[src/rtl/word_aligner_pkg.sv]
// Shared types and constants for the word aligner: FSM state encoding,
// default sync/header patterns, offset width and saturating increment helpers.
package word_align_pkg;

    typedef enum logic [1:0] {
        SEARCH = 2'd0,
        VERIFY = 2'd1,
        LOCKED = 2'd2
    } align_state_e;

    localparam logic [31:0] SYNC_WORD_DEFAULT   = 32'hACCCCCCC;
    localparam logic [31:0] HEADER_MASK_DEFAULT = 32'hF0000000;
    localparam int          OFFSET_W            = 3;

    function automatic logic [7:0] sat_inc8(input logic [7:0] v);
        return (v == 8'hFF) ? v : v + 8'd1;
    endfunction

    function automatic logic [15:0] sat_inc16(input logic [15:0] v);
        return (v == 16'hFFFF) ? v : v + 16'd1;
    endfunction

endpackage

[src/rtl/word_aligner_if.sv]
// Byte-in / word-out bundle of the word aligner. The statistics outputs exist
// only when WORD_ALIGNER_STATS_EN is defined.
interface word_aligner_if;
    import word_align_pkg::*;

    logic [7:0]          data_in;
    logic                data_in_valid;
    logic                realign;
    logic [31:0]         word_out;
    logic                word_valid;
    logic                locked;
    logic [OFFSET_W-1:0] align_offset;
    logic [1:0]          state_out;
`ifdef WORD_ALIGNER_STATS_EN
    logic [15:0]         header_err_count;
    logic [7:0]          lock_loss_count;
`endif

    // Byte source / word sink side
    modport master (
        output data_in, data_in_valid, realign,
        input  word_out, word_valid, locked, align_offset, state_out
`ifdef WORD_ALIGNER_STATS_EN
        , input header_err_count, lock_loss_count
`endif
    );

    // Aligner side
    modport slave (
        input  data_in, data_in_valid, realign,
        output word_out, word_valid, locked, align_offset, state_out
`ifdef WORD_ALIGNER_STATS_EN
        , output header_err_count, lock_loss_count
`endif
    );

endinterface

[src/rtl/sync_match8.sv]
// Compares all eight 32-bit candidates of a 40-bit window against a pattern
// and reports the match vector plus the lowest matching offset.
module sync_match8 (
    input  logic [39:0] window_i,
    input  logic [31:0] pattern_i,
    output logic [7:0]  match_o,
    output logic [2:0]  first_o,
    output logic        any_o
);

    // Candidate k starts k bits after the oldest window bit
    always_comb begin
        match_o = '0;
        for (int k = 0; k < 8; k++) begin
            match_o[k] = (window_i[39-k -: 32] == pattern_i);
        end
    end

    // Lowest-index priority encoder: scan downward so the smallest k wins
    always_comb begin
        first_o = '0;
        for (int k = 7; k >= 0; k--) begin
            if (match_o[k]) first_o = k[2:0];
        end
    end

    assign any_o = |match_o;

endmodule

[src/rtl/word_aligner.sv]
// Recovers 32-bit word boundaries from a deserialized byte stream: searches
// all 8 bit offsets for SYNC_WORD, confirms over LOCK_COUNT sync words, then
// emits one aligned word every 4 valid bytes and drops lock after
// UNLOCK_COUNT consecutive header failures.
// Optional: define WORD_ALIGNER_STATS_EN for header-error / lock-loss counters.
module word_aligner
    import word_align_pkg::*;
#(
    parameter logic [31:0] SYNC_WORD    = SYNC_WORD_DEFAULT,
    parameter logic [31:0] HEADER_MASK  = HEADER_MASK_DEFAULT,
    parameter int          LOCK_COUNT   = 4,
    parameter int          UNLOCK_COUNT = 8
) (
    input  logic           clk160,
    input  logic           rst,
    word_aligner_if.slave  bus
);

    localparam logic [7:0]  LOCK_THR   = 8'(LOCK_COUNT);
    localparam logic [7:0]  UNLOCK_THR = 8'(UNLOCK_COUNT);
    localparam logic [31:0] HDR_REF    = SYNC_WORD & HEADER_MASK;

    // The oldest byte of the 40-bit window is never looked at before it is
    // shifted out, so only the newest 32 bits are stored; the full window is
    // the stored bits plus the incoming byte.
    logic [31:0]         window_q, window_d;
    logic [39:0]         win_shift;
    align_state_e        state_q, state_d;
    logic [1:0]          phase_q, phase_d;
    logic [1:0]          lock_phase_q, lock_phase_d;
    logic [OFFSET_W-1:0] off_q, off_d;
    logic [7:0]          match_cnt_q, match_cnt_d;
    logic [7:0]          fail_cnt_q, fail_cnt_d;
    logic [31:0]         word_q, word_d;
    logic                word_valid_q, word_valid_d;
    logic                locked_q;
`ifdef WORD_ALIGNER_STATS_EN
    logic [15:0]         hdr_err_q, hdr_err_d;
    logic [7:0]          loss_q, loss_d;
`endif

    logic [7:0]          match_vec;
    logic [2:0]          first_k;
    logic                any_match;
    logic [5:0]          cand_top;
    logic [31:0]         cand;
    logic                phase_hit;
    logic                sync_hit;
    logic                header_ok;
    logic [7:0]          match_inc;
    logic [7:0]          fail_inc;

    assign win_shift = {window_q, bus.data_in};

    sync_match8 u_match (
        .window_i  (win_shift),
        .pattern_i (SYNC_WORD),
        .match_o   (match_vec),
        .first_o   (first_k),
        .any_o     (any_match)
    );

    assign cand_top  = 6'd39 - {3'd0, off_q};
    assign cand      = win_shift[cand_top -: 32];
    assign sync_hit  = match_vec[off_q];
    assign header_ok = ((cand & HEADER_MASK) == HDR_REF);
    assign phase_hit = (phase_q == lock_phase_q);
    assign match_inc = sat_inc8(match_cnt_q);
    assign fail_inc  = sat_inc8(fail_cnt_q);

    // Next-state logic: realign overrides everything, otherwise only a valid byte moves state
    always_comb begin
        window_d     = window_q;
        state_d      = state_q;
        phase_d      = phase_q;
        lock_phase_d = lock_phase_q;
        off_d        = off_q;
        match_cnt_d  = match_cnt_q;
        fail_cnt_d   = fail_cnt_q;
        word_d       = word_q;
        word_valid_d = 1'b0;
`ifdef WORD_ALIGNER_STATS_EN
        hdr_err_d    = hdr_err_q;
        loss_d       = loss_q;
`endif
        if (bus.realign) begin
            if (bus.data_in_valid) window_d = win_shift[31:0];
            state_d     = SEARCH;
            phase_d     = 2'd0;
            match_cnt_d = 8'd0;
            fail_cnt_d  = 8'd0;
`ifdef WORD_ALIGNER_STATS_EN
            if (state_q == LOCKED) loss_d = sat_inc8(loss_q);
`endif
        end else if (bus.data_in_valid) begin
            window_d = win_shift[31:0];
            phase_d  = phase_q + 2'd1;
            unique case (state_q)
                SEARCH: begin
                    if (any_match) begin
                        off_d        = first_k;
                        lock_phase_d = phase_q;
                        match_cnt_d  = 8'd1;
                        if (LOCK_THR <= 8'd1) begin
                            state_d    = LOCKED;
                            fail_cnt_d = 8'd0;
                        end else begin
                            state_d = VERIFY;
                        end
                    end
                end
                VERIFY: begin
                    if (phase_hit) begin
                        if (sync_hit) begin
                            match_cnt_d = match_inc;
                            if (match_inc >= LOCK_THR) begin
                                state_d    = LOCKED;
                                fail_cnt_d = 8'd0;
                            end
                        end else begin
                            state_d     = SEARCH;
                            match_cnt_d = 8'd0;
                        end
                    end
                end
                LOCKED: begin
                    if (phase_hit) begin
                        word_d       = cand;
                        word_valid_d = 1'b1;
                        if (header_ok) begin
                            fail_cnt_d = 8'd0;
                        end else begin
                            fail_cnt_d = fail_inc;
`ifdef WORD_ALIGNER_STATS_EN
                            hdr_err_d = sat_inc16(hdr_err_q);
`endif
                            if (fail_inc >= UNLOCK_THR) begin
                                state_d = SEARCH;
`ifdef WORD_ALIGNER_STATS_EN
                                loss_d = sat_inc8(loss_q);
`endif
                            end
                        end
                    end
                end
                default: state_d = SEARCH;
            endcase
        end
    end

    // State and output registers; locked is registered alongside the state
    always_ff @(posedge clk160) begin
        if (rst) begin
            window_q     <= '0;
            state_q      <= SEARCH;
            phase_q      <= '0;
            lock_phase_q <= '0;
            off_q        <= '0;
            match_cnt_q  <= '0;
            fail_cnt_q   <= '0;
            word_q       <= '0;
            word_valid_q <= 1'b0;
            locked_q     <= 1'b0;
`ifdef WORD_ALIGNER_STATS_EN
            hdr_err_q    <= '0;
            loss_q       <= '0;
`endif
        end else begin
            window_q     <= window_d;
            state_q      <= state_d;
            phase_q      <= phase_d;
            lock_phase_q <= lock_phase_d;
            off_q        <= off_d;
            match_cnt_q  <= match_cnt_d;
            fail_cnt_q   <= fail_cnt_d;
            word_q       <= word_d;
            word_valid_q <= word_valid_d;
            locked_q     <= (state_d == LOCKED);
`ifdef WORD_ALIGNER_STATS_EN
            hdr_err_q    <= hdr_err_d;
            loss_q       <= loss_d;
`endif
        end
    end

    assign bus.word_out     = word_q;
    assign bus.word_valid   = word_valid_q;
    assign bus.locked       = locked_q;
    assign bus.align_offset = off_q;
    assign bus.state_out    = state_q;
`ifdef WORD_ALIGNER_STATS_EN
    assign bus.header_err_count = hdr_err_q;
    assign bus.lock_loss_count  = loss_q;
`endif

endmodule

[src/flat_wrapper.sv]
// flat-port wrapper written by rule: the top's interface ports become plain ports
module word_aligner_flat import word_align_pkg::*;
#(
    parameter logic [31:0] SYNC_WORD    = SYNC_WORD_DEFAULT,
    parameter logic [31:0] HEADER_MASK  = HEADER_MASK_DEFAULT,
    parameter int          LOCK_COUNT   = 4,
    parameter int          UNLOCK_COUNT = 8
)
  (clk160, rst, bus_data_in, bus_data_in_valid, bus_realign, bus_word_out, bus_word_valid, bus_locked, bus_align_offset, bus_state_out);
  word_aligner_if bus_i ();
  input  logic clk160;
  input  logic rst;
  input wire logic [$bits(bus_i.data_in)-1:0] bus_data_in;
  input wire logic [$bits(bus_i.data_in_valid)-1:0] bus_data_in_valid;
  input wire logic [$bits(bus_i.realign)-1:0] bus_realign;
  output wire logic [$bits(bus_i.word_out)-1:0] bus_word_out;
  output wire logic [$bits(bus_i.word_valid)-1:0] bus_word_valid;
  output wire logic [$bits(bus_i.locked)-1:0] bus_locked;
  output wire logic [$bits(bus_i.align_offset)-1:0] bus_align_offset;
  output wire logic [$bits(bus_i.state_out)-1:0] bus_state_out;
  assign bus_i.data_in = bus_data_in;
  assign bus_i.data_in_valid = bus_data_in_valid;
  assign bus_i.realign = bus_realign;
  assign bus_word_out = bus_i.word_out;
  assign bus_word_valid = bus_i.word_valid;
  assign bus_locked = bus_i.locked;
  assign bus_align_offset = bus_i.align_offset;
  assign bus_state_out = bus_i.state_out;
  word_aligner #(.SYNC_WORD(SYNC_WORD), .HEADER_MASK(HEADER_MASK), .LOCK_COUNT(LOCK_COUNT), .UNLOCK_COUNT(UNLOCK_COUNT)) u_core (.clk160(clk160), .rst(rst), .bus(bus_i));
endmodule
[config.mk]
export PLATFORM = ihp-sg13g2
export DESIGN_NAME = word_aligner_flat
export DESIGN_NICKNAME = d
export VERILOG_FILES = /design/src/rtl/word_aligner_pkg.sv /design/src/rtl/word_aligner_if.sv /design/src/rtl/sync_match8.sv /design/src/rtl/word_aligner.sv /design/src/flat_wrapper.sv
export SDC_FILE = /design/constraint.sdc
export NUM_CORES = 1
export LEC_CHECK = 0
export ABC_AREA = 0
export BUFFER_PORTS_ARGS = -buffer_cell sg13g2_buf_2
export CAP_MARGIN = 20
export CORE_ASPECT_RATIO = 1.2
export CORE_MARGIN = 30
export CORE_UTILIZATION = 40
export CTS_BUF_LIST = sg13g2_buf_4 sg13g2_buf_8
export CTS_CLUSTER_SIZE = 4
export DETAILED_ROUTE_END_ITERATION = 8
export GPL_ROUTABILITY_DRIVEN = 0
export PLACE_DENSITY = 0.66
export SLEW_MARGIN = 25
export SYNTH_ARGS = -nofsm -noshare
export SYNTH_HDL_FRONTEND = slang
export SYNTH_SLANG_ARGS = --single-unit
[constraint.sdc]
create_clock -name clk160 -period 2.55 [get_ports clk160]
set_clock_uncertainty 0.1 [all_clocks]
set_input_delay 0.255 -clock clk160 [delete_from_list [all_inputs] [get_ports clk160]]
set_output_delay 0.255 -clock clk160 [all_outputs]
set_load 0.1 [all_outputs]
; After elaboration in Yosys (flattened, before gate mapping)
; Index checks and enable logic that the tools add are counted.
[word_totals]
ff_bits = 91
latch_bits = 0
ram_bits = 0
romBits = 0
out_inout_bits = 39
mem_count = 0
[op_classes]
addsub = 4
mul = 0
div_mod_pow = 0
order_cmp = 3
n_eq_ne = 20
shift = 1
muxes = 33
bitwise_logic = 3
reduce_logical = 10
[op_table]
columns = op, n
row1 = $eq 32x32->1 const B, 8
row2 = $mux 8, 10
row3 = $shiftx 71x7->32, 1
row4 = $pmux 8 s2, 2
row5 = $mux 3, 8
row6 = $mux 2, 9
row7 = $add 8x1->8 const B, 2
row8 = $eq 8x8->1 const B, 2
row9 = $reduce_and 4->1, 3
row10 = $ne 2x1->1 const B, 5
row11 = $ge 8x3->1 const B, 1
row12 = $ge 8x4->1 const B, 1
row13 = $reduce_or 8->1, 1
row14 = $pmux 2 s3, 1
row15 = $reduce_and 6->1, 1
row16 = $sub 6x3->6 const A, 1
row17 = $eq 2x2->1 const B, 2
row18 = $eq 4x4->1 const B, 1
row19 = $lt 3x4->1 const B, 1
row20 = $reduce_bool 2->1, 2
row21 = $reduce_or 4->1, 1
row22 = $bmux 1 s3, 1
row23 = $not 1->1, 3
row24 = $add 2x1->2 const B, 1
row25 = 5 further kinds, 6

; Longest topological paths before layout
; Gate-level depths: netlist of run 1.
[depth]
ltp_word = 10
depth_mapped = 11
mapped_depth_nobuf = 8

; By module
; From an unflattened synthesis of run 1, not the netlist that was laid out.
[hier_totals]
hier_cells = 1068
hier_area_um2 = 17067.5
[modules_own_cells]
columns = mod, n_inst, cells_per_inst, area_each_um2, seq_area_each_um2
row1 = word_aligner, 1, 644, 10484.9, 4458.0
row2 = sync_match8, 1, 424, 6582.6, 0.0

; Worst setup path after synthesis of run 1
; OpenSTA, ideal clock, no wires.
[synth_path]
path_type = reg-to-reg
startpoint = reg u_core.off_q[1], in the netlist u_core.bus.align_offset[1]
endpoint = reg u_core.fail_cnt_q[4]
setup_ns = 0.125
arrival_time_ns = 1.723
t_required_ns = 2.325
slack_ns = 0.601
stages_incl_launch_ff = 11
synth_period_minus_slack_ns = 1.949
cell_sequence = dfrbpq_1 > buf_1 > mux2_1 > mux2_1 > mux2_1 > nor2b_1 > nand3b_1 > and3_1 > buf_1 > o21ai_1 > a22oi_1
[synth_via]
elab_chain_cells = 6
elab_cells_between_ends = 10
cone_classes = add/sub: 1 / eq/ne: 2 / shift: 1 / mux: 5 / reduce/logical: 1
[synth_rtl]
columns = element, line_no
row1 = "start, declared", word_aligner.sv:31  ; logic [OFFSET_W-1:0] off_q, off_d;
row2 = "start signal, assigned", word_aligner.sv:158  ; off_q <= '0;
row3 = "start signal, assigned", word_aligner.sv:173  ; off_q <= off_d;
row4 = $sub 6x3->6, word_aligner.sv:63  ; assign cand_top = 6'd39 - {3'd0, off_q};
row5 = $shiftx 71x7->32, word_aligner.sv:64  ; assign cand = win_shift[cand_top -: 32];
row6 = $eq 4x4->1, word_aligner.sv:66  ; assign header_ok = ((cand & HEADER_MASK) == HDR_REF);
row7 = $mux 8, word_aligner.sv:130  ; if (header_ok) begin
row8 = $mux 8, word_aligner.sv:127  ; if (phase_hit) begin
row9 = $pmux 8 s2, word_aligner.sv:98  ; unique case (state_q)
row10 = "end signal, assigned", word_aligner.sv:175  ; fail_cnt_q <= fail_cnt_d;
row11 = "end, declared", word_aligner.sv:33  ; logic [7:0] fail_cnt_q, fail_cnt_d;
; Several ways; a longest one is shown, not always the timed one. The select of a mux whose other input is x is not followed.
; A chain may end at the register's enable or synchronous reset.

; Final worst setup path of run 1
[layout_path]
startpoint = reg u_core.window_q[21]
endpoint = reg u_core.fail_cnt_q[1]
[layout_via]
elab_chain_cells = 5
elab_cells_between_ends = 17
cone_classes = eq/ne: 10 / shift: 1 / mux: 5 / reduce/logical: 1
[layout_rtl]
columns = element, line_no
row1 = "start, declared", word_aligner.sv:26  ; logic [31:0] window_q, window_d;
row2 = "start signal, assigned", word_aligner.sv:169  ; window_q <= window_d;
row3 = $shiftx 71x7->32 or $eq 32x32->1 (tied branches), "word_aligner.sv:64, sync_match8.sv:15"
row4 = $eq 4x4->1 or $bmux 1 s3 (tied branches), "word_aligner.sv:66, word_aligner.sv:65"
row5 = $mux 8 or $mux 1 (tied branches), "word_aligner.sv:130, word_aligner.sv:65"
row6 = $mux 8 or $ne 2x1->1 (tied branches), n/a
row7 = $pmux 8 s2 or $reduce_and 6->1 (tied branches), n/a
; Several ways; a longest one is shown, not always the timed one. The select of a mux whose other input is x is not followed.

==> metrics.yaml, run 1 <==
sta:
  final.setup.tns_ps: 0
  pins_over_their_fanout_limit: 1
  final_max_slew_viol_count: 0
  timing.slew.headroom_pct: 80.11
  rsz0062_at_grt: "false"
  fmax_ghz: 0.4531
  timing.final.crit_period_ps: 2207
  report.final.hold_viol_count: 0
  final-setup-viol-count: 0
  worst_slew_pin_slew_ps: 498.8
  min_period_over_period_pct: 86.55
grt:
  gr-usage-metal4_pct: 0
  grt_pass1_wl_um: 34950
  overflow: 0
  groute.usage.overall_pct: 5.757
  largest_net_degree_at_the_start_of_global_routing: 17
  gr-max-usage-layer: "Metal2"
  globalRoutemetal3Util_pct: 8.656
  grt_pass1_vias: 5523
  metal2_grt_util_pct: 15.08
  grt_antenna_before_repair: 0
critical_path:
  launch_point_of_the_worst_path: "u_core.window_q[21]"
  timing.critical_path.max_delay_family: "simple AND/OR/NAND/NOR gates"
  reg2reg_depth: 9
  critical-path-top-cell-by-count: "sg13g2_o21ai_1"
  critPathMaxFanout: 8
  worstReg2RegStart: "u_core.window_q[21]"
  r2r-end: "u_core.fail_cnt_q[1]"
  cell_with_the_biggest_individual_delay_on_the_critical_path: "sg13g2_nor4_2"
  arrival_ps: 2200
  setup.reg_to_reg.worst_slack_ps: 340
  crit_path_cell_trace: "nand2b_1 > nor4_2 > and4_1 > o21ai_1 > a221oi_1 > buf_1 > nor2_2 > o21ai_1 > a22oi_1"
  crit_type: "flip-flop to flip-flop"
  worstSetupEndpointType: "flip-flop"
  worst_ep_required_time_ps: 2540
  critical_path.startpoint_type: "flip-flop"
  cp_num_buf_inv: 1
  critical_path_s_largest_stage_delay_ps: 310
clock_network:
  cts_max_level: 4
  insertion_delay_ps: 230
  clock_tree.root_cell: "sg13g2_buf_8"
  tritoncts_num_sinks: 91
  post_cts_resized: 0
  cts-root-to-sink-buffers: 2
  numCtsBuffers: 17
  postCtsHoldBufs: 0
  tritoncts: "built"
  post-cts-setup-buffers: 0
  path_clk_slew_ps: 30
place:
  placement.io_buffers: 50
  placed_cells_incl_taps: 890
  placed_cell_area_sq_um: 12200
  total_half_perimeter_wirelength_after_legalization_and_detailed_placement_um: 17510
yosys:
  synth_comb_area_leader: "simple AND/OR/NAND/NOR gates"
  synth-compound-area-share_pct: 9.134
  syn-instance-count: 753
  synth_warnings: 1
  muxShareOfSynthArea_pct: 14.73
  yosys-top-cells-area: "sg13g2_dfrbpq_1 (40%), sg13g2_mux2_1 (14%), sg13g2_nor2_1 (6.1%)"
  synth_seq_cells: 91
  mappedNetlistArea_sq_um: 11260
  simple_gate_area_share_of_the_yosys_netlist_pct: 29.65
  synth_area_per_cell_sq_um: 14.95
  synth-xor-area-share_pct: 0.5156
  synth_cell_types: 39
  yosysTopAreaCell: "sg13g2_dfrbpq_1"
  synthDominantCellAreaShare_pct: 39.59
  synth_seq_area_share_pct: 39.59
detailed_routing:
  first_pass_drt_iterations: 5
  drc: 0
  vias_per_cell: 6.054
  via_count: 5521
  antenna_violating_nets_post_route: 0
  initialDrtViolationCount: 292
  detail_route.wirelength_um: 21890
  post_drt_wl_per_cell_um: 24.00
floorplanning:
  placeableCoreArea_sq_um: 27700
  tap_cells: 0
  die_x_um: 213.2
  design.portCount: 51
  die_area_sq_um: 51970
  core.rowCount: 48
  dieHeight_um: 243.8
  start_util_pct: 40.66
cells_and_area:
  regArea_sq_um: 4458
  num_antenna_cells: 0
  areaGrowthSynthToFinish_pct: 12.15
  final_nets: 921
  final_core_utilization_pct: 45.60
  finalNonFillerCells: 912
  multi_input_comb_area_sq_um: 6084
  post_route_cell_area_sq_um: 12630
  final.fill_count: 1728
  layout-drive-gt1-share_pct: 9.211
worst_hold_path:
  whs_endpoint: "u_core.window_q[0]"
  hold_path_depth: 3
  hp-class: "input port to flip-flop"
  timing.hold.worst.start: "bus_data_in[0]"
power:
  cellPowerDensity_nw_per_um2: 234.2
  totalPowerFinal_w: 0.002958
  worst_ir_drop_vdd_mv: 5.564
  cellLeakagePower_nw: 976.7
run_status:
  run_status: "finished with violations"
  failed_checks: "max-fanout violations"
flow_run:
  max_cap_viol_count: 0
state kept, by name (all words and copies together) (netlist names):
| name | cells |
|---|---|
| u_core.match_cnt_q | 8 |
| u_core.lock_phase_q | 2 |
| u_core.window_q | 32 |
| u_core.bus.align_offset | 3 |
| u_core.bus.word_out | 32 |
| u_core.bus.state_out | 2 |
| u_core.bus.locked | 1 |
| u_core.phase_q | 2 |
| u_core.fail_cnt_q | 8 |
| u_core.bus.word_valid | 1 |
tightest hold or removal path: cells and delay by family:
| family | cells | cell delay [ps] |
|---|---|---|
| buf+inv | 1 | 60 |
| compound gates | 1 | 50 |
| simple gates | 1 | 30 |
area by class of cell:
type	instances	share of cell area [%]
Clock buffer	17	3.175
Inverter	24	1.092
Multi-Input combinational cell	578	48.18
Timing Repair Buffer	106	6.810
Sequential cell	91	35.30
Tie cell	91	5.230
Clock inverter	5	0.2155
through the flow:
stage	setup WS, ps	hold WS [ps]
floorplan	601.3	162.1
global placement	332.2	179.9
detailed placement	297.5	185.4
CTS	348.5	76.20
global route	96.61	78.42
finish	342.9	100.1
worst max path at each step:
stage | end | depth (start not counted)
2_1_floorplan | u_core.fail_cnt_q[4] | 10
5_1_grt | u_core.fail_cnt_q[1] | 10
4_1_cts | u_core.fail_cnt_q[1] | 9
6_report | u_core.fail_cnt_q[1] | 9
3_3_place_gp | u_core.fail_cnt_q[2] | 10
3_5_place_dp | u_core.fail_cnt_q[1] | 10
synthesized netlist by cell type:
library cell / n
sg13g2_tiehi: 1
sg13g2_inv_1: 22
sg13g2_or3_1: 1
sg13g2_nor2_1: 95
sg13g2_nand4_1: 20
sg13g2_nand3_1: 11
sg13g2_xor2_1: 3
sg13g2_dfrbpq_1: 91
sg13g2_mux2_2: 2
sg13g2_or3_2: 1
sg13g2_o21ai_1: 26
sg13g2_and4_2: 1
sg13g2_nand3b_1: 8
sg13g2_mux2_1: 85
sg13g2_or2_1: 8
sg13g2_a22oi_1: 8
sg13g2_nand2b_1: 57
sg13g2_buf_4: 6
sg13g2_nor4_1: 18
sg13g2_buf_2: 2
sg13g2_nor3_1: 42
sg13g2_mux4_1: 2
sg13g2_buf_8: 6
sg13g2_buf_1: 45
sg13g2_inv_2: 1
sg13g2_inv_4: 1
sg13g2_a221oi_1: 4
sg13g2_a21o_1: 6
sg13g2_nor2_2: 3
sg13g2_and4_1: 4
sg13g2_and3_1: 3
sg13g2_nand2_2: 1
sg13g2_nand2_1: 73
sg13g2_a21oi_1: 63
sg13g2_nor4_2: 3
sg13g2_xnor2_1: 1
sg13g2_nor2b_1: 16
sg13g2_nand2b_2: 4
sg13g2_and2_1: 9
cells by family after synthesis:
family / Yosys count
AND/OR/NAND/NOR: 378
XOR/XNOR: 4
AO/OA/AOI/OAI: 107
multiplexers: 89
buffers and inverters: 83
other: 1
flip-flops: 91
power by group:
group / switching (W) / internal [W]
registers: 0.0000143 / 0.00195
logic: 0.0000812 / 0.0000531
clock network: 0.000369 / 0.000491
total: 0.000464 / 0.00249
layer usage:
layer / vias to the layer above / routed length (um)
Metal1: 2885 / -
Metal2: 2507 / 11970
Metal3: 129 / 9307
Metal4: 0 / 612
Metal5: - / 0
cell usage in the layout (no fill, tap or decap), drive strengths merged, types with 4 or more instances in the layout:
cell type / instances
a22oi: 8
nand2b: 61
or2: 8
nor4: 21
nor3: 42
o21ai: 26
nand4: 20
nand2: 74
and4: 5
dfrbpq: 91
nor2b: 16
a21o: 6
inv: 29
buf: 123
nand3b: 8
nor2: 98
a21oi: 63
tiehi: 91
a221oi: 4
nand3: 11
and2: 9
mux2: 87
Note: power is estimated with default switching activity, not from simulation.
==> inputs of run 2 (changes only) <==
Settings changed: MAX_ROUTING_LAYER set to Metal4.
==> run 2 against run 1 <==
Compared with the run above:
- the flow still finishes with violations (max-fanout violations)
- flip-flop and latch count unchanged
- final cell count stayed put
- global-route usage rose by 2.2 points
- combinational power is essentially flat
- design area did not move
- worst setup slack improved by 3.9 ps
- core utilization is the same
- first-iteration DRC count grew 14%
- register-to-register slack about the same
==> metrics.yaml, run 2 (synthesized netlist as in run 1, its figures left out) <==
run_status:
  run_status: "finished with violations"
  failed_checks: "max-fanout violations"
critical_path:
  setup.reg_to_reg.worst_slack_ps: 350  # about the same
  critPathMaxFanout: 8  # unchanged
  arrival_ps: 2200  # about the same
  launch_point_of_the_worst_path: "u_core.window_q[21]"
  crit_type: "flip-flop to flip-flop"
  worst_ep_required_time_ps: 2550  # about the same
  worstSetupEndpointType: "flip-flop"
  reg2reg_depth: 9  # unchanged
  critical_path.startpoint_type: "flip-flop"
  r2r-end: "u_core.fail_cnt_q[1]"
  worstReg2RegStart: "u_core.window_q[21]"
sta:
  worst_slew_pin_slew_ps: 497.1  # -1.655 ps
  timing.final.ws_setup_ps: 346.8  # +3.916 ps
  min_period_over_period_pct: 86.40  # -0.15 points
  timing.slew.headroom_pct: 80.17  # about the same
  final.setup.tns_ps: 0  # unchanged
  final-setup-viol-count: 0  # unchanged
  pins_over_their_fanout_limit: 1  # unchanged
  timing.final.crit_period_ps: 2203  # -3.916 ps
  rsz0062_at_grt: "false"
  report.final.hold_viol_count: 0  # unchanged
  final_max_slew_viol_count: 0  # unchanged
  fmax_ghz: 0.4539  # +0.18%
floorplanning:
  start_util_pct: 40.66  # unchanged
  die_area_sq_um: 51970  # unchanged
  dieHeight_um: 243.8  # unchanged
  die_x_um: 213.2  # unchanged
  placeableCoreArea_sq_um: 27700  # unchanged
  design.portCount: 51  # unchanged
  tap_cells: 0  # unchanged
  core.rowCount: 48  # unchanged
detailed_routing:
  initialDrtViolationCount: 334  # +14%
  vias_per_cell: 6.036  # -0.29%
  first_pass_drt_iterations: 5  # unchanged
  detail_route.wirelength_um: 21860  # -0.12%
  drc: 0  # unchanged
  antenna_violating_nets_post_route: 0  # unchanged
  post_drt_wl_per_cell_um: 23.97  # -0.12%
  via_count: 5505  # -0.29%
worst_hold_path:
  whs_endpoint: "u_core.window_q[0]"
  timing.hold.worst.start: "bus_data_in[0]"
  hp-class: "input port to flip-flop"
  hold_path_depth: 3  # unchanged
grt:
  grt_antenna_before_repair: 0  # unchanged
  overflow: 0  # unchanged
  grt_pass1_wl_um: 34980  # about the same
  groute.usage.overall_pct: 7.963  # +2.2 points
  grt_pass1_vias: 5560  # +0.67%
  largest_net_degree_at_the_start_of_global_routing: 17  # unchanged
place:
  placement.io_buffers: 50  # unchanged
  total_half_perimeter_wirelength_after_legalization_and_detailed_placement_um: 17510  # unchanged
  dp_worst_setup_slack_ps: 297.5  # unchanged
  placed_cell_area_sq_um: 12200  # unchanged
clock_network:
  numCtsBuffers: 17  # unchanged
  clock_tree.root_cell: "sg13g2_buf_8"
  cts_max_level: 4  # unchanged
  tritoncts_num_sinks: 91  # unchanged
  cts-root-to-sink-buffers: 2  # unchanged
  path_clk_slew_ps: 30  # about the same
  postCtsHoldBufs: 0  # unchanged
  post_cts_resized: 0  # unchanged
  insertion_delay_ps: 230  # about the same
  tritoncts: "built"
  post-cts-setup-buffers: 0  # unchanged
cells_and_area:
  areaGrowthSynthToFinish_pct: 12.15  # unchanged
  most-common-layout-cells: "sg13g2_nor2_1 (95), sg13g2_dfrbpq_1 (91), sg13g2_tiehi (91)"
  post_route_cell_area_sq_um: 12630  # unchanged
  num_antenna_cells: 0  # unchanged
  layout-drive-gt1-share_pct: 9.211  # unchanged
  final_core_utilization_pct: 45.60  # unchanged
  final_nets: 921  # unchanged
  final_common_cell: "sg13g2_nor2_1"
power:
  worst_ir_drop_vdd_mv: 5.583  # +0.34%
  cellLeakagePower_nw: 976.7  # unchanged
  cellPowerDensity_nw_per_um2: 234.2  # about the same
  totalPowerFinal_w: 0.002958  # about the same
flow_run:
  max_cap_viol_count: 0  # unchanged
run 2: cell counts in the layout (fill, tap and decap cells not counted):
No cell type changed its count.
run 2: critical path, stage by stage (launching register included):
cell             delay (ps)
sg13g2_dfrbpq_1         260
sg13g2_nand2b_1         120
sg13g2_nor4_2           310
sg13g2_and4_1           230
sg13g2_o21ai_1           90
sg13g2_a221oi_1         240
sg13g2_buf_1            200
sg13g2_nor2_2           110
sg13g2_o21ai_1          270
sg13g2_a22oi_1          130
run 2: worst max path at each step:
stage | endpoint | slack [ps]
2_1_floorplan | u_core.fail_cnt_q[4] | 600
3_3_place_gp | u_core.fail_cnt_q[2] | 330
3_5_place_dp | u_core.fail_cnt_q[1] | 300
4_1_cts | u_core.fail_cnt_q[1] | 350
5_1_grt | u_core.fail_cnt_q[1] | 100
6_report | u_core.fail_cnt_q[1] | 350
run 2: final cells by class:
class,instances,area [sq um]
Sequential cell,91,4458
Fill cell,1728,15070
Tie cell,91,660.4
Multi-Input combinational cell,578,6084
Clock buffer,17,401.0
Timing Repair Buffer,106,860.0
Clock inverter,5,27.22
Inverter,24,137.9
run 2: stage by stage:
stage | std cells | hold slack [ps]
after floorplan | 843 | 162.1
after global routing | 912 | 83.82
final | 912 | 101.2
after CTS | 912 | 76.20
after detailed placement | 890 | 185.4
after global placement | 890 | 179.9
run 2: where the power goes:
group | internal, W | switching [W]
combinational | 0.0000531 | 0.0000811
clock | 0.000491 | 0.000369
sequential | 0.00195 | 0.0000142
run 2: routing by layer:
metal   global-route usage [%]  wire length, um  up-vias
Metal5                       -                0        -
Metal1                       -                -     2884
Metal3                   8.596             9323      127
Metal2                   15.11            11810     2494
Metal4                       0              727        0
==> inputs of run 3 (changes only) <==
Settings changed: ABC_AREA 0 to 1, CORE_UTILIZATION 40 to 51, PLACE_DENSITY 0.66 to 0.79.
==> run 3 against run 2 <==
Compared with the run above:
- fmax rose by 8.4%
- synthesized cell count is 21% higher
- worst setup slack improved by 170 ps
- power increased by 6.1%
- global-route usage up 2.3 points
- sequential power is 3% higher
- wire length grew 13%
- largest cell class unchanged
- non-clock buffer count up 11
- register-to-register slack improved by 170 ps
- clock power is 0.6% higher
- final cell count grew 20%
- the flow still finishes with violations (max-fanout violations)
- design area increased by 2.9%
==> metrics.yaml, run 3 <==
yosys:
  synth_seq_cells: 91  # unchanged
  synth_seq_area_share_pct: 39.09  # -0.50 points
  synth_comb_area_leader: "simple AND/OR/NAND/NOR gates"
  synth-compound-area-share_pct: 17.06  # +7.9 points
  muxShareOfSynthArea_pct: 0.1591  # -15 points
  yosys.cell_count.top_type: "sg13g2_nand2_1"
  synth_area_per_cell_sq_um: 12.50  # -16%
  syn-instance-count: 912  # +21%
  synth_warnings: 1  # unchanged
  synth_cell_types: 34  # -13%
  synthDominantCellAreaShare_pct: 39.09  # -0.50 points
  mappedNetlistArea_sq_um: 11400  # +1.3%
  simple_gate_area_share_of_the_yosys_netlist_pct: 34.11  # +4.5 points
  synthFlopType: "sg13g2_dfrbpq_1"
  synth-xor-area-share_pct: 0.6364  # +0.12 points
  synth_top_cells_by_count: "sg13g2_nand2_1 (170), sg13g2_o21ai_1 (141), sg13g2_nor2_1 (118)"
  yosys-top-cells-area: "sg13g2_dfrbpq_1 (39%), sg13g2_o21ai_1 (11%), sg13g2_nand2_1 (11%)"
  yosysTopAreaCell: "sg13g2_dfrbpq_1"
critical_path:
  critical_path_s_largest_stage_delay_ps: 220  # -90 ps
  worstSetupEndpointType: "flip-flop"
  crit_type: "flip-flop to flip-flop"
  critical_path.startpoint_type: "flip-flop"
  critPathMaxFanout: 8  # unchanged
  crit_path_cell_trace: "buf_2 > buf_1 > buf_1 > buf_1 > buf_1 > buf_1 > o21ai_1 > inv_1 > nand2_1 > o21ai_1 > nor2_1 > nor3_1 > nor2_1"
  arrival_ps: 2050  # -150 ps
  worst_ep_required_time_ps: 2570  # +20 ps
  critical-path-top-cell-by-count: "sg13g2_buf_1"
  cell_with_the_biggest_individual_delay_on_the_critical_path: "sg13g2_dfrbpq_1"
sta:
  final.setup.tns_ps: 0  # unchanged
  min_period_over_period_pct: 79.68  # -6.7 points
  timing.final.ws_setup_ps: 518.2  # +171.3 ps
  timing.final.crit_period_ps: 2032  # -171.3 ps
  report.final.hold_viol_count: 0  # unchanged
  fmax_ghz: 0.4922  # +8.4%
  timing.slew.headroom_pct: 85.52  # +5.3 points
  final_max_slew_viol_count: 0  # unchanged
  worst_slew_pin_slew_ps: 363.1  # -134.0 ps
  rsz0062_at_grt: "false"
  final-setup-viol-count: 0  # unchanged
  pins_over_their_fanout_limit: 1  # unchanged
detailed_routing:
  wl_metal4_um: 1673  # +130%
  drc: 0  # unchanged
  initialDrtViolationCount: 456  # +37%
  antenna_violating_nets_post_route: 0  # unchanged
  post_drt_wl_per_cell_um: 22.69  # -5.3%
  vias_per_cell: 5.865  # -2.8%
  detail_route.wirelength_um: 24730  # +13%
  wl_metal2_um: 12940  # +9.6%
  first_pass_drt_iterations: 4  # -1
  via_count: 6393  # +16%
  wl_metal3_um: 10110  # +8.5%
cells_and_area:
  num_antenna_cells: 0  # unchanged
  final.fill_count: 1271  # -26%
  final_nets: 1099  # +19%
  final_core_utilization_pct: 58.86  # +13 points
  most-common-layout-cells: "sg13g2_nand2_1 (170), sg13g2_o21ai_1 (141), sg13g2_nor2_1 (118)"
  areaGrowthSynthToFinish_pct: 13.97
  layout-drive-gt1-share_pct: 15.23  # +6.0 points
  final_common_cell: "sg13g2_nand2_1"
clock_network:
  numCtsBuffers: 17  # unchanged
  tritoncts_num_sinks: 91  # unchanged
  insertion_delay_ps: 240  # about the same
  path_clk_slew_ps: 30  # about the same
  post-cts-setup-buffers: 0  # unchanged
  clock_tree.root_cell: "sg13g2_buf_8"
  cts-root-to-sink-buffers: 2  # unchanged
  post_cts_resized: 0  # unchanged
  tritoncts: "built"
  postCtsHoldBufs: 0  # unchanged
  cts_max_level: 4  # unchanged
grt:
  largest_net_degree_at_the_start_of_global_routing: 17  # unchanged
  overflow: 0  # unchanged
  groute.usage.overall_pct: 10.27  # +2.3 points
  grt_pass1_vias: 5969  # +7.4%
  grt_pass1_wl_um: 38330  # +9.6%
  grt_antenna_before_repair: 0  # unchanged
floorplanning:
  core.rowCount: 43  # -10%
  die_area_sq_um: 43980  # -15%
  die_x_um: 196.5  # -7.8%
  start_util_pct: 51.65  # +11 points
  dieHeight_um: 223.8  # -8.2%
  tap_cells: 0  # unchanged
  placeableCoreArea_sq_um: 22080  # -20%
  design.portCount: 51  # unchanged
place:
  dp_worst_setup_slack_ps: 567.7  # +270.2 ps
  placement.io_buffers: 50  # unchanged
  total_half_perimeter_wirelength_after_legalization_and_detailed_placement_um: 20210  # +15%
power:
  swShare_pct: 19.04  # +3.3 points
  clkPwrFrac_pct: 27.6  # -1.5 points
  power.share.combinational_pct: 8.1  # +3.6 points
  power.internal_w: 0.002541  # +1.9%
  worst_ir_drop_vdd_mv: 4.578  # -18%
  seq_power_share_pct: 64.3  # -2.0 points
  cellLeakagePower_nw: 611.8  # -37%
  total_switching_power_w: 0.0005976  # +29%
  cellPowerDensity_nw_per_um2: 241.5  # +3.1%
worst_hold_path:
  hp-class: "input port to flip-flop"
run_status:
  failed_checks: "max-fanout violations"
  run_status: "finished with violations"
flow_run:
  max_cap_viol_count: 0  # unchanged
==> run 3: changes by cell type in the layout (fill, tap and decap cells not counted), sizes merged, moves of 11 or more <==
cell and delta:
buf +11, inv +62, mux2 -86, nand2 +118, nand2b -46, nand3 +27
nand4 -12, nor2 +55, nor4 -12, o21ai +115
==> run 3: power groups by stage <==
stage	clock network [W]	logic, W	registers, W
after floorplan	0	0.000160	0.00205
after global placement	0	0.000247	0.00204
after detailed placement	0	0.000251	0.00204
after CTS	0.000884	0.000252	0.00202
after global routing	0.000939	0.000283	0.00202
final	0.000866	0.000256	0.00202
==> run 3: cell families (layout without fill, tap and decap cells) <==
kind of cell              count (synthesis)  count (layout)
and+or+nand+nor                         464             464
AOI/OAI and AO/OA                       213             213
buffers and inverters                   137             225
DFF                                      91              91
xor gates and xnor gates                  5               5
other                                     1              91
muxes                                     1               1
==> run 3: worst paths after layout <==
path | startpoint | endpoint | slack, ps | cells past startpoint
hold / removal | bus_data_in[4] | u_core.window_q[4] | 120 | 3
hold reg to reg | u_core.match_cnt_q[6] | u_core.match_cnt_q[6] | 210 | 2
setup / recovery | u_core.bus.align_offset[0] | u_core.bus.word_out[4] | 520 | 13
setup reg to reg | u_core.bus.align_offset[0] | u_core.bus.word_out[4] | 520 | 13
==> run 3: per-stage QoR <==
| step | power (W) | hold WS (ps) | instance area (sq um) | cells |
|---|---|---|---|---|
| final | 0.003139 | 121.8 | 13000 | 1090 |
| after global routing | 0.003242 | 102.4 | 13000 | 1090 |
| after CTS | 0.003154 | 104.4 | 13000 | 1090 |
| after detailed placement | 0.002287 | 197.9 | 12570 | 1068 |
| after global placement | 0.002283 | 193.2 | 12570 | 1068 |
| after floorplan | 0.002208 | 180.9 | 12060 | 1002 |
==> run 3: final cells by class <==
class	count	area [sq um]	area share [%]
multi-input combinational	683	5926	45.60
clock inverter	5	27.22	0.2094
inverter	86	582.4	4.481
timing repair buffer	117	941.7	7.246
clock buffer	17	401.0	3.085
sequential	91	4458	34.30
tie	91	660.4	5.082
==> run 3: worst max-delay path, delay by kind of cell (launching register included) <==
kind | cells | cell delay, ps
buffers and inverters | 7 | 1080
and+or+nand+nor | 4 | 320
DFF | 1 | 220
AOI/OAI and AO/OA | 2 | 200
==> run 3: per-layer routing <==
| layer | share of wire (%) | global-route usage, % | vias to the layer above |
|---|---|---|---|
| Metal1 | - | - | 3300 |
| Metal2 | 52 | 19.49 | 2857 |
| Metal3 | 41 | 10.77 | 236 |
| Metal4 | 6.8 | 0.4250 | 0 |
| Metal5 | 0 | - | - |
